[config.mk]
export PLATFORM = asap7
export DESIGN_NAME = thread_scheduler
export DESIGN_NICKNAME = d
export VERILOG_FILES = /design/src/rtl/thread_scheduler.sv
export SDC_FILE = /design/constraint.sdc
export NUM_CORES = 1
export LEC_CHECK = 0
export ABC_AREA = 0
export BUFFER_PORTS_ARGS = -buffer_cell BUFx3_ASAP7_75t_R
export CAP_MARGIN = 25
export CORE_UTILIZATION = 58
export CORNER = WC
export DETAILED_ROUTE_END_ITERATION = 7
export PLACE_DENSITY_LB_ADDON = 0.2
export SLEW_MARGIN = 20
export SYNTH_ARGS = -nofsm -noshare
export SYNTH_HDL_FRONTEND = slang
export SYNTH_SLANG_ARGS = --single-unit
[constraint.sdc]
# times in ps, capacitances in fF
create_clock -name clk -period 440 [get_ports clk]
set_input_delay 44 -clock clk [delete_from_list [all_inputs] [get_ports clk]]
set_output_delay 44 -clock clk [all_outputs]
set_load 1 [all_outputs]
[src/rtl/thread_scheduler.sv]
// Two-thread switch-on-event / quantum-timeout scheduler for the multithreaded MIPS core.
// Owns the register-file thread ID and holds it through a drain window after each switch.
module thread_scheduler #(
  parameter int QUANTUM       = 64,
  parameter int SWITCH_CYCLES = 3,
  parameter int QW            = $clog2(QUANTUM),
  parameter int SW            = $clog2(SWITCH_CYCLES + 1)
) (
  input  logic       clk,
  input  logic       rst,
  input  logic [1:0] i_thread_en,
  input  logic       i_block,
  input  logic [1:0] i_wake,
  input  logic       i_hold,
  output logic       o_thread_id,
  output logic       o_thread_valid,
  output logic       o_switch,
  output logic       o_next_thread,
  output logic [1:0] o_blocked
);

  typedef enum logic [1:0] {ST_IDLE, ST_RUN, ST_SWITCH} state_t;

  state_t        r_state;
  logic [QW-1:0] r_qcnt;
  logic [SW-1:0] r_dcnt;

  logic       w_cur;
  logic       w_oth;
  logic [1:0] w_runnable;
  logic [1:0] w_set;
  logic [1:0] w_blocked_next;
  logic       w_qexp;

  assign w_cur  = o_thread_id;
  assign w_oth  = ~o_thread_id;
  assign w_qexp = (r_qcnt == QW'(QUANTUM - 1));

  // Set beats wake; a disabled thread is never left marked blocked.
  genvar gi;
  generate
    for (gi = 0; gi < 2; gi++) begin : g_thread
      assign w_runnable[gi]     = i_thread_en[gi] & ~o_blocked[gi];
      assign w_set[gi]          = (r_state == ST_RUN) && i_block && (o_thread_id == 1'(gi));
      assign w_blocked_next[gi] = ~i_thread_en[gi] ? 1'b0 :
                                  w_set[gi]        ? 1'b1 :
                                  i_wake[gi]       ? 1'b0 : o_blocked[gi];
    end
  endgenerate

  always_ff @(posedge clk) begin
    if (rst) begin
      r_state        <= ST_IDLE;
      r_qcnt         <= '0;
      r_dcnt         <= '0;
      o_thread_id    <= 1'b0;
      o_thread_valid <= 1'b0;
      o_switch       <= 1'b0;
      o_next_thread  <= 1'b0;
      o_blocked      <= 2'b00;
    end else begin
      o_blocked <= w_blocked_next;
      o_switch  <= 1'b0;
      case (r_state)
        ST_IDLE: begin
          if (w_runnable[w_cur]) begin
            r_state        <= ST_RUN;
            r_qcnt         <= '0;
            o_thread_valid <= 1'b1;
            o_next_thread  <= w_cur;
          end else if (w_runnable[w_oth]) begin
            r_state        <= ST_SWITCH;
            r_dcnt         <= SW'(SWITCH_CYCLES);
            o_switch       <= 1'b1;
            o_thread_valid <= 1'b0;
            o_next_thread  <= w_oth;
          end
        end
        ST_RUN: begin
          if (i_block || !i_thread_en[w_cur]) begin
            o_thread_valid <= 1'b0;
            if (w_runnable[w_oth]) begin
              r_state       <= ST_SWITCH;
              r_dcnt        <= SW'(SWITCH_CYCLES);
              o_switch      <= 1'b1;
              o_next_thread <= w_oth;
            end else begin
              r_state       <= ST_IDLE;
              o_next_thread <= w_cur;
            end
          end else if (w_qexp && !i_hold && w_runnable[w_oth]) begin
            r_state        <= ST_SWITCH;
            r_dcnt         <= SW'(SWITCH_CYCLES);
            o_switch       <= 1'b1;
            o_thread_valid <= 1'b0;
            o_next_thread  <= w_oth;
          end else if (!i_hold && !w_qexp) begin
            r_qcnt <= r_qcnt + QW'(1);
          end
        end
        ST_SWITCH: begin
          // Old ID stays on o_thread_id until the drain finishes so late writebacks land correctly.
          if (r_dcnt == SW'(1)) begin
            o_thread_id <= o_next_thread;
            r_dcnt      <= '0;
            if (w_runnable[o_next_thread]) begin
              r_state        <= ST_RUN;
              r_qcnt         <= '0;
              o_thread_valid <= 1'b1;
            end else begin
              r_state        <= ST_IDLE;
              o_thread_valid <= 1'b0;
            end
          end else begin
            r_dcnt <= r_dcnt - SW'(1);
          end
        end
        default: begin
          r_state        <= ST_IDLE;
          o_thread_valid <= 1'b0;
        end
      endcase
    end
  end

endmodule
# Yosys cells after proc, flatten, opt, wreduce, memory -nomap -nowiden
# Cells that the tools add are included.
# word_totals
register_bits,16
inputBits,8
out_inout_bits,6
wordCells,107
# classes
addsub,2
magnitude_cmp,3
eq_ne,13
n_mux,51
n_bitwise,7
n_reduce_logical,22
# ops
op,n
6-bit 2-to-1 mux,6
1-bit 2-to-1 mux,28
2-bit 2-to-1 mux,11
6-bit one-hot mux with 3 select lines,1
"2-bit inequality test, second input constant",6
2-bit one-hot mux with 3 select lines,2
3-bit AND reduction,3
7-bit AND reduction,1
"6-bit by 1-bit adder with 6-bit output, second input constant",1
"6-bit == test, second input constant",1
1-bit logical AND,6
"1-bit by 2-bit < comparator with 1-bit output, second input constant",3
2-bit nonzero test,3
1-bit NOT,5
"2-bit by 1-bit == test with 1-bit output, second input constant",2
1-bit one-hot mux with 2 select lines,2
2-bit OR reduction,2
1-bit zero test,3
"3-bit by 1-bit inequality test with 1-bit output, second input constant",1
"3-bit inequality test, second input constant",1
1-bit one-hot mux with 3 select lines,1
3-bit nonzero test,1
1-bit AND,2
"2-bit == test, second input constant",1
other kinds (5),5

# Depth between registers and ports, before layout
# Gate-level depths: netlist (run 1).
# depth
ltp_word,8
mapped_depth,8
mapped_depth_nobuf,5

# Worst setup path before layout (run 1)
# No wires, ideal clock.
# synth_path
kind,register to register
startpoint,register o_thread_id
endpoint,register o_next_thread
setup_time_ps,8.2
arrival_ps,355.2
required_ps,431.8
slack_ps,76.6
stages_incl_launch_ff,9
path_buffers,3
synth_period_minus_slack_ps,363.4
cell_sequence,DFFHQNx1 BUFx12f AND2x4 AO21x2 AND3x1 BUFx6f AO21x1 AO32x1 BUFx3
# synth_between
elab_chain_cells,6
word_cells_on_any_way,19
cone_classes,eq/ne: 2; mux: 12; bitwise: 1; reduce/logical: 4
# synth_lines
item,line_no,source
start: declaration,15,"output logic o_thread_id,"
start signal: assignment,104,o_thread_id <= o_next_thread;
1-bit 2-to-1 mux (implied by the code) (2 in a row),80,if (i_block || !i_thread_en[w_cur]) begin
1-bit zero test,80,
1-bit logical OR,80,
3-bit by 1-bit inequality test with 1-bit output (no source line) or 1-bit 2-to-1 mux (tied branches),-,
3-bit AND reduction (no source line) or 1-bit one-hot mux with 2 select lines (tied branches),-,
end signal: assignment,76,o_next_thread <= w_oth;
end signal: assignment,86,o_next_thread <= w_oth;
end signal: assignment,89,o_next_thread <= w_cur;
end: declaration,18,"output logic o_next_thread,"
# Several ways; a longest one is shown, not always the timed one. The select of a mux whose other input is x is not followed.
# A chain may end at the register's enable or synchronous reset.

# Worst setup path in the final report (run 1)
# layout_path
startpoint,register o_thread_id
endpoint,register r_dcnt[0]
# layout_between
elab_chain_cells,6
word_cells_on_any_way,16
cone_classes,eq/ne: 2; mux: 10; reduce/logical: 4
# layout_lines
item,line_no,source
1-bit 2-to-1 mux (implied by the code) (2 in a row),80,
1-bit zero test,80,
1-bit logical OR,80,
3-bit by 1-bit inequality test with 1-bit output (no source line) or 2-bit 2-to-1 mux (tied branches),-,
3-bit AND reduction (no source line) or 2-bit one-hot mux with 3 select lines (tied branches),-,
end signal: assignment,73,r_dcnt <= SW'(SWITCH_CYCLES);
end signal: assignment,84,r_dcnt <= SW'(SWITCH_CYCLES);
end signal: assignment,93,r_dcnt <= SW'(SWITCH_CYCLES);
end: declaration,26,logic [SW-1:0] r_dcnt;
# Several ways; a longest one is shown, not always the timed one. The select of a mux whose other input is x is not followed.

==> key figures, run 1 <==
Layout
  – Final Util: 65.84%
  – Nets: 163
  – Share of cells above drive strength 1: 31.82%
  – # fillers: 164
  – Synth-to-Final Area Change: 10.01%
  – Diodes inserted: 0
  – Most frequent cells in the layout: INVx1 (15), DFFHQNx1 (15), BUFx3 (13)

Logic synthesis
  – Post-synthesis cell count: 142
  – Asr flop ratio synth: 0%
  – Sequential fraction of the synthesis area: 24.81%
  – #FFs+latches synth: 15
  – Ys Warns: 1
  – Synth cell types: 39
  – Syn Area/Cell: 0.1241 µm²
  – Post-synth top flop: DFFHQNx1
  – Syn_nets: 150
  – Post-Syn Area: 17.63 µm²

Clocking
  – Clock Latency Late Sink: 65 ps
  – Clk slew on worst S/H paths: 44 ps
  – CTS Hold Buffers Added: 0
  – TritonCTS clock tree: done
  – H-tree depth: 1
  – Clk sinks: 15
  – Post-CTS resize count: 0
  – Post-CTS setup buffers: 0
  – CTS buffer count: 3
  – CTS max path bufs: 2
  – Clock Root Buffer: BUFx2

Setup path
  – Worst EP required: 488 ps
  – Critical path launch point type: register
  – Worst Path Max Fanout: 8
  – Arrival @ worst endpoint: 447 ps
  – Crit path max-delay family: flip-flops
  – CP max stage cell: DFFHQNx1
  – R2R Setup Slk: 41 ps
  – Max incr delay on CP: 135 ps
  – Kind of critical path: reg2reg
  – Worst path bufs/invs: 0
  – CP Capture Type: register
  – Cells along the critical path: AND2x4 -> AO21x2 -> AND3x1 -> AO221x1 -> AOI221x1

Timing
  – Final setup margin: 40.79 ps
  – Final slew viol count: 0
  – Final setup TNS: 0 ps
  – Fin crit period: 399.2 ps
  – Clock skew: 4.906 ps
  – Slew headroom: 57.59%
  – RSZ-0062 raised after global routing: false
  – Final-report hold violation count: 0
  – Least-Margin Pin Slew: 135.7 ps
  – Period utilisation layout: 90.73%
  – Fmax: 2505 MHz
  – Count of final setup violators: 0

Routing
  – 1st-iter DRT viols: 35
  – Final ANT Viol Nets: 0
  – TritonRoute pass-1 iters: 2
  – Vias: 1368
  – WL per Instance: 1.686 µm
  – Drt via density: 7.052
  – Total wire length: 327 µm
  – Residual DRC: 0

Floorplan
  – Core area: 29.45 µm²
  – Die Height: 7.512 µm
  – DIE AREA: 56.43 µm²
  – IO Count: 14
  – Number of cell rows: 20
  – Starting Density: 59.85%
  – Die W: 7.512 µm

Power and ir drop
  – Cell area power density: 8198 nW/µm²
  – Max rail drop VDD: 3.592 mV
  – Total power: 159.0 µW
  – Pleak: 219.3 nW

Placement
  – Pre-CTS setup slack: 45.52 ps
  – Final HPWL DP: 256.5 µm
  – Placer Congestion: 0.5145
  – PortBufs: 13

Min path
  – Hold WC Path Type: in2reg

GRT
  – First-pass GRT wire length: 555 µm
  – Total GRT Usage: 7.358%
  – Grt ovf: 0
  – Vias in the first global route: 1260
  – Largest net degree at the start of global routing: 15

Job
  – Number of max-cap violations: 0

Outcome
  – Run status: complete, no violations
stage by stage:
step           std cells  instance area, µm²  hold slack, ps
6_report             194               19.39           3.744
3_3_place_gp         190               19.10           81.52
3_5_place_dp         190               19.10           82.01
5_1_grt              194               19.39           1.946
2_1_floorplan        142               17.63           46.86
4_1_cts              194               19.39           4.388
power by group:
| part | switching (mW) | internal [mW] | total (mW) |
|---|---|---|---|
| Clock | 0.0107 | 0.00719 | 0.0179 |
| Combinational | 0.0470 | 0.0425 | 0.0896 |
| Sequential | 0.00900 | 0.0425 | 0.0515 |
| Total | 0.0666 | 0.0921 | 0.159 |
state kept, by name, summed over array words and instances (netlist names):
| signal | flops |
|---|---|
| o_switch | 1 |
| r_state | 2 |
| o_thread_id | 1 |
| r_qcnt | 6 |
| o_next_thread | 1 |
| r_dcnt | 2 |
| o_blocked | 2 |
Yosys cell counts, types with 2 or more instances:
master	number	share of area, %
AND5x1	2	1.3
NOR2x1	11	5.5
OR2x2	3	1.5
AND2x2	6	3.0
AND3x1	10	5.0
NAND2x1	3	1.5
AO211x2	3	4.0
OAI22x1	2	1.7
AOI221x1	3	3.5
OR3x1	9	4.5
AOI211x1	2	2.0
BUFx3	2	0.99
OR4x1	2	1.2
INVx1	15	3.7
AO32x1	5	3.3
AND4x1	3	1.7
BUFx6f	3	2.5
DFFHQNx1	15	25
AND2x4	2	1.7
OA21x2	3	1.7
AOI21x1	5	3.3
OAI21x1	2	1.3
INVx2	2	0.66
OA211x2	3	2.0
AO21x1	12	6.0
area by class of cell:
cell class / count / area (µm²) / share of cell area [%]
inverters: 18 / 0.8748 / 4.511
repair buffers: 16 / 1.356 / 6.992
multi-input cells: 101 / 11.33 / 58.42
flip-flops and latches: 15 / 4.374 / 22.56
well taps: 40 / 1.166 / 6.015
clock buffers: 4 / 0.2916 / 1.504
tightest hold or removal path, stage by stage:
cell	delay, ps
BUFx3	18
OAI22x1	11
AND3x1	23
layer usage:
layer	routed length, µm	global-route usage, %	share of wire (%)
M4	33	2.516	10
M3	164	14.97	50
M5	7	1.909	2.1
M7	0	0	0
M2	123	16.32	38
M6	0	0	0
cell families after synthesis:
logic type,count (synthesis),synth area share [%]
AND/OR/NAND/NOR,55,29.78
AO/OA/AOI/OAI,45,33.58
buffers and inverters,26,10.92
flip-flops,15,24.81
XOR/XNOR,1,0.9098
worst paths after layout:
| kind | from | endpoint | depth (start not counted) |
|---|---|---|---|
| min | i_wake[0] | o_blocked[0]$_SDFFE_PP0P_ | 3 |
| min reg2reg | r_qcnt[5]$_SDFFE_PP0P_ | r_qcnt[5]$_SDFFE_PP0P_ | 1 |
| max | o_thread_id$_SDFFE_PP0P_ | r_dcnt[0]$_SDFFE_PP0P_ | 5 |
| max reg2reg | o_thread_id$_SDFFE_PP0P_ | r_dcnt[0]$_SDFFE_PP0P_ | 5 |
Power figures use the tool's default switching activity.
==> run 2: changes to the inputs <==
Settings changed: GPL_ROUTABILITY_DRIVEN set to 0, GPL_TIMING_DRIVEN set to 1, PLACE_DENSITY set to 0.8, PLACE_DENSITY_LB_ADDON 0.2 to unset.
==> run 2 against run 1 <==
Against the previous run: final area unchanged; routed wire length grew 2.1%; register-to-register slack worse by 4 ps; non-clock buffer count unchanged; clock-buffer cell count unchanged; via count increased by 0.73%; clock power is 3% lower; worst setup slack got worse by 4.1 ps; sequential cell count unchanged; sequential power about the same.
==> key figures, run 2 (synthesized netlist as in run 1, its figures left out) <==
Clocking
  – Post-CTS setup buffers: 0 (unchanged)
  – Clk slew on worst S/H paths: 44 ps (about the same)
  – H-tree depth: 1 (unchanged)
  – Clk sinks: 15 (unchanged)
  – Clock Latency Late Sink: 64 ps (was 65 ps)
  – Post-CTS resize count: 0 (unchanged)
  – CTS buffer count: 3 (unchanged)
  – CTS max path bufs: 2 (unchanged)
  – Clock Root Buffer: BUFx2 (unchanged)
  – TritonCTS clock tree: done (unchanged)
  – CTS Hold Buffers Added: 0 (unchanged)

Layout
  – Nets: 163 (unchanged)
  – Synth-to-Final Area Change: 10.01% (unchanged)
  – Most frequent cells in the layout: INVx1 (15), DFFHQNx1 (15), BUFx3 (13) (unchanged)
  – Diodes inserted: 0 (unchanged)
  – Share of cells above drive strength 1: 31.82% (unchanged)
  – Max reg flops: 6 (unchanged)
  – Final Non-Filler Cells: 194 (unchanged)
  – # fillers: 161 (was 164)
  – Largest reg by FF count: r_qcnt (unchanged)

GRT
  – Largest net degree at the start of global routing: 15 (unchanged)
  – Vias in the first global route: 1229 (was 1260)
  – First-pass GRT wire length: 550 µm (was 555 µm)
  – Grt ovf: 0 (unchanged)
  – Total GRT Usage: 7.242% (was 7.358%)

Power and ir drop
  – Switching pwr: 65.83 µW (was 66.64 µW)
  – Seq pwr share: 32.5% (was 32.4%)
  – Cell area power density: 8157 nW/µm² (was 8198 nW/µm²)
  – Total power: 158.2 µW (was 159.0 µW)
  – Int Power: 92.12 µW (about the same)
  – Pleak: 219.3 nW (unchanged)
  – Clock Power Share: 11.0% (was 11.2%)
  – Comb power frac: 56.5% (was 56.4%)
  – Sw Ratio: 41.62% (was 41.92%)
  – Max rail drop VDD: 3.953 mV (was 3.592 mV)

Routing
  – Drt via density: 7.103 (was 7.052)
  – 1st-iter DRT viols: 36 (was 35)
  – Vias: 1378 (was 1368)
  – TritonRoute pass-1 iters: 2 (unchanged)
  – Final ANT Viol Nets: 0 (unchanged)
  – Total wire length: 334 µm (was 327 µm)
  – Residual DRC: 0 (unchanged)
  – WL per Instance: 1.722 µm (was 1.686 µm)

Timing
  – Final-report hold violation count: 0 (unchanged)
  – Slew headroom: 57.77% (was 57.59%)
  – Final setup TNS: 0 ps (unchanged)
  – Fmax: 2479 MHz (was 2505 MHz)
  – Period utilisation layout: 91.67% (was 90.73%)
  – RSZ-0062 raised after global routing: false (unchanged)
  – Final slew viol count: 0 (unchanged)
  – Least-Margin Pin Slew: 135.1 ps (was 135.7 ps)
  – Clock skew: 4.945 ps (was 4.906 ps)
  – Count of final setup violators: 0 (unchanged)
  – Fin crit period: 403.3 ps (was 399.2 ps)

Floorplan
  – Number of cell rows: 20 (unchanged)
  – Die Height: 7.512 µm (unchanged)
  – Core area: 29.45 µm² (unchanged)
  – Starting Density: 59.85% (unchanged)
  – Die W: 7.512 µm (unchanged)
  – DIE AREA: 56.43 µm² (unchanged)
  – IO Count: 14 (unchanged)

Min path
  – Hold WC Path Type: in2reg (unchanged)

Placement
  – PortBufs: 13 (unchanged)
  – Cells after DPL: 190 (unchanged)
  – Final HPWL DP: 254.7 µm (was 256.5 µm)

Setup path
  – Crit path max-delay family: compound AO/OA/AOI/OAI gates (was flip-flops)
  – Worst Path Max Fanout: 8 (unchanged)
  – Arrival @ worst endpoint: 450 ps (was 447 ps)
  – Kind of critical path: reg2reg (unchanged)
  – Critical path launch point type: register (unchanged)
  – Max incr delay on CP: 135 ps (about the same)
  – Cells along the critical path: AND2x4 -> AO21x2 -> AND3x1 -> AO221x1 -> AOI221x1 (unchanged)
  – Worst EP required: 486 ps (was 488 ps)
  – CP max stage cell: DFFHQNx1 (unchanged)
  – CP Capture Type: register (unchanged)
  – Worst path bufs/invs: 0 (unchanged)

Job
  – Number of max-cap violations: 0 (unchanged)

Outcome
  – Run status: complete, no violations (unchanged)
## run 2: cell counts in the layout (fill, tap and decap cells not counted)
No cell type changed its count.
## run 2: power by group through the flow
stage	clock network, mW	registers, mW	logic (mW)
finish	0.0174	0.0514	0.0893
floorplan	0	0.0502	0.0820
global route	0.0189	0.0521	0.0934
CTS	0.0178	0.0514	0.0889
global placement	0	0.0526	0.0878
detailed placement	0	0.0529	0.0885
## run 2: metrics by stage
stage / setup slack (ps) / utilization (%) / hold WS (ps) / area (µm²)
after floorplan: 76.59 / - / 46.86 / 17.63
after global placement: 50.48 / 64.85 / 81.03 / 19.10
after detailed placement: 39.95 / 64.85 / 81.61 / 19.10
after CTS: 37.81 / 65.84 / 5.365 / 19.39
after global routing: 26.73 / 65.84 / 1.652 / 19.39
final: 36.65 / 65.84 / 5.312 / 19.39
## run 2: layer usage
metal / GRT usage, % / vias up / wire length, µm
M2: 16.42 / 751 / 125
M1: - / 541 / -
M6: 0 / 0 / 0
M4: 2.157 / 9 / 27
M3: 14.86 / 77 / 174
M7: 0 / - / 0
M5: 1.615 / 0 / 6
## run 2: layout make-up
class	count	area, µm²	area share [%]
Timing Repair Buffer	16	1.356	6.992
Tap cell	40	1.166	6.015
Multi-Input combinational cell	101	11.33	58.42
Sequential cell	15	4.374	22.56
Inverter	18	0.8748	4.511
Clock buffer	4	0.2916	1.504
## run 2: worst paths after layout
path | start | endpoint | slack [ps] | cells past startpoint
max | o_thread_id$_SDFFE_PP0P_ | r_dcnt[0]$_SDFFE_PP0P_ | 37 | 5
min | i_wake[1] | o_blocked[1]$_SDFFE_PP0P_ | 5 | 3
max reg2reg | o_thread_id$_SDFFE_PP0P_ | r_dcnt[0]$_SDFFE_PP0P_ | 37 | 5
min reg2reg | r_dcnt[0]$_SDFFE_PP0P_ | r_dcnt[0]$_SDFFE_PP0P_ | 106 | 1
## run 2: worst reg2reg max path: cells and delay by family (launching register included)
kind               cells  stage delay [ps]
AOI/OAI and AO/OA      3              137
DFF                    1              135
and+or+nand+nor        2              114
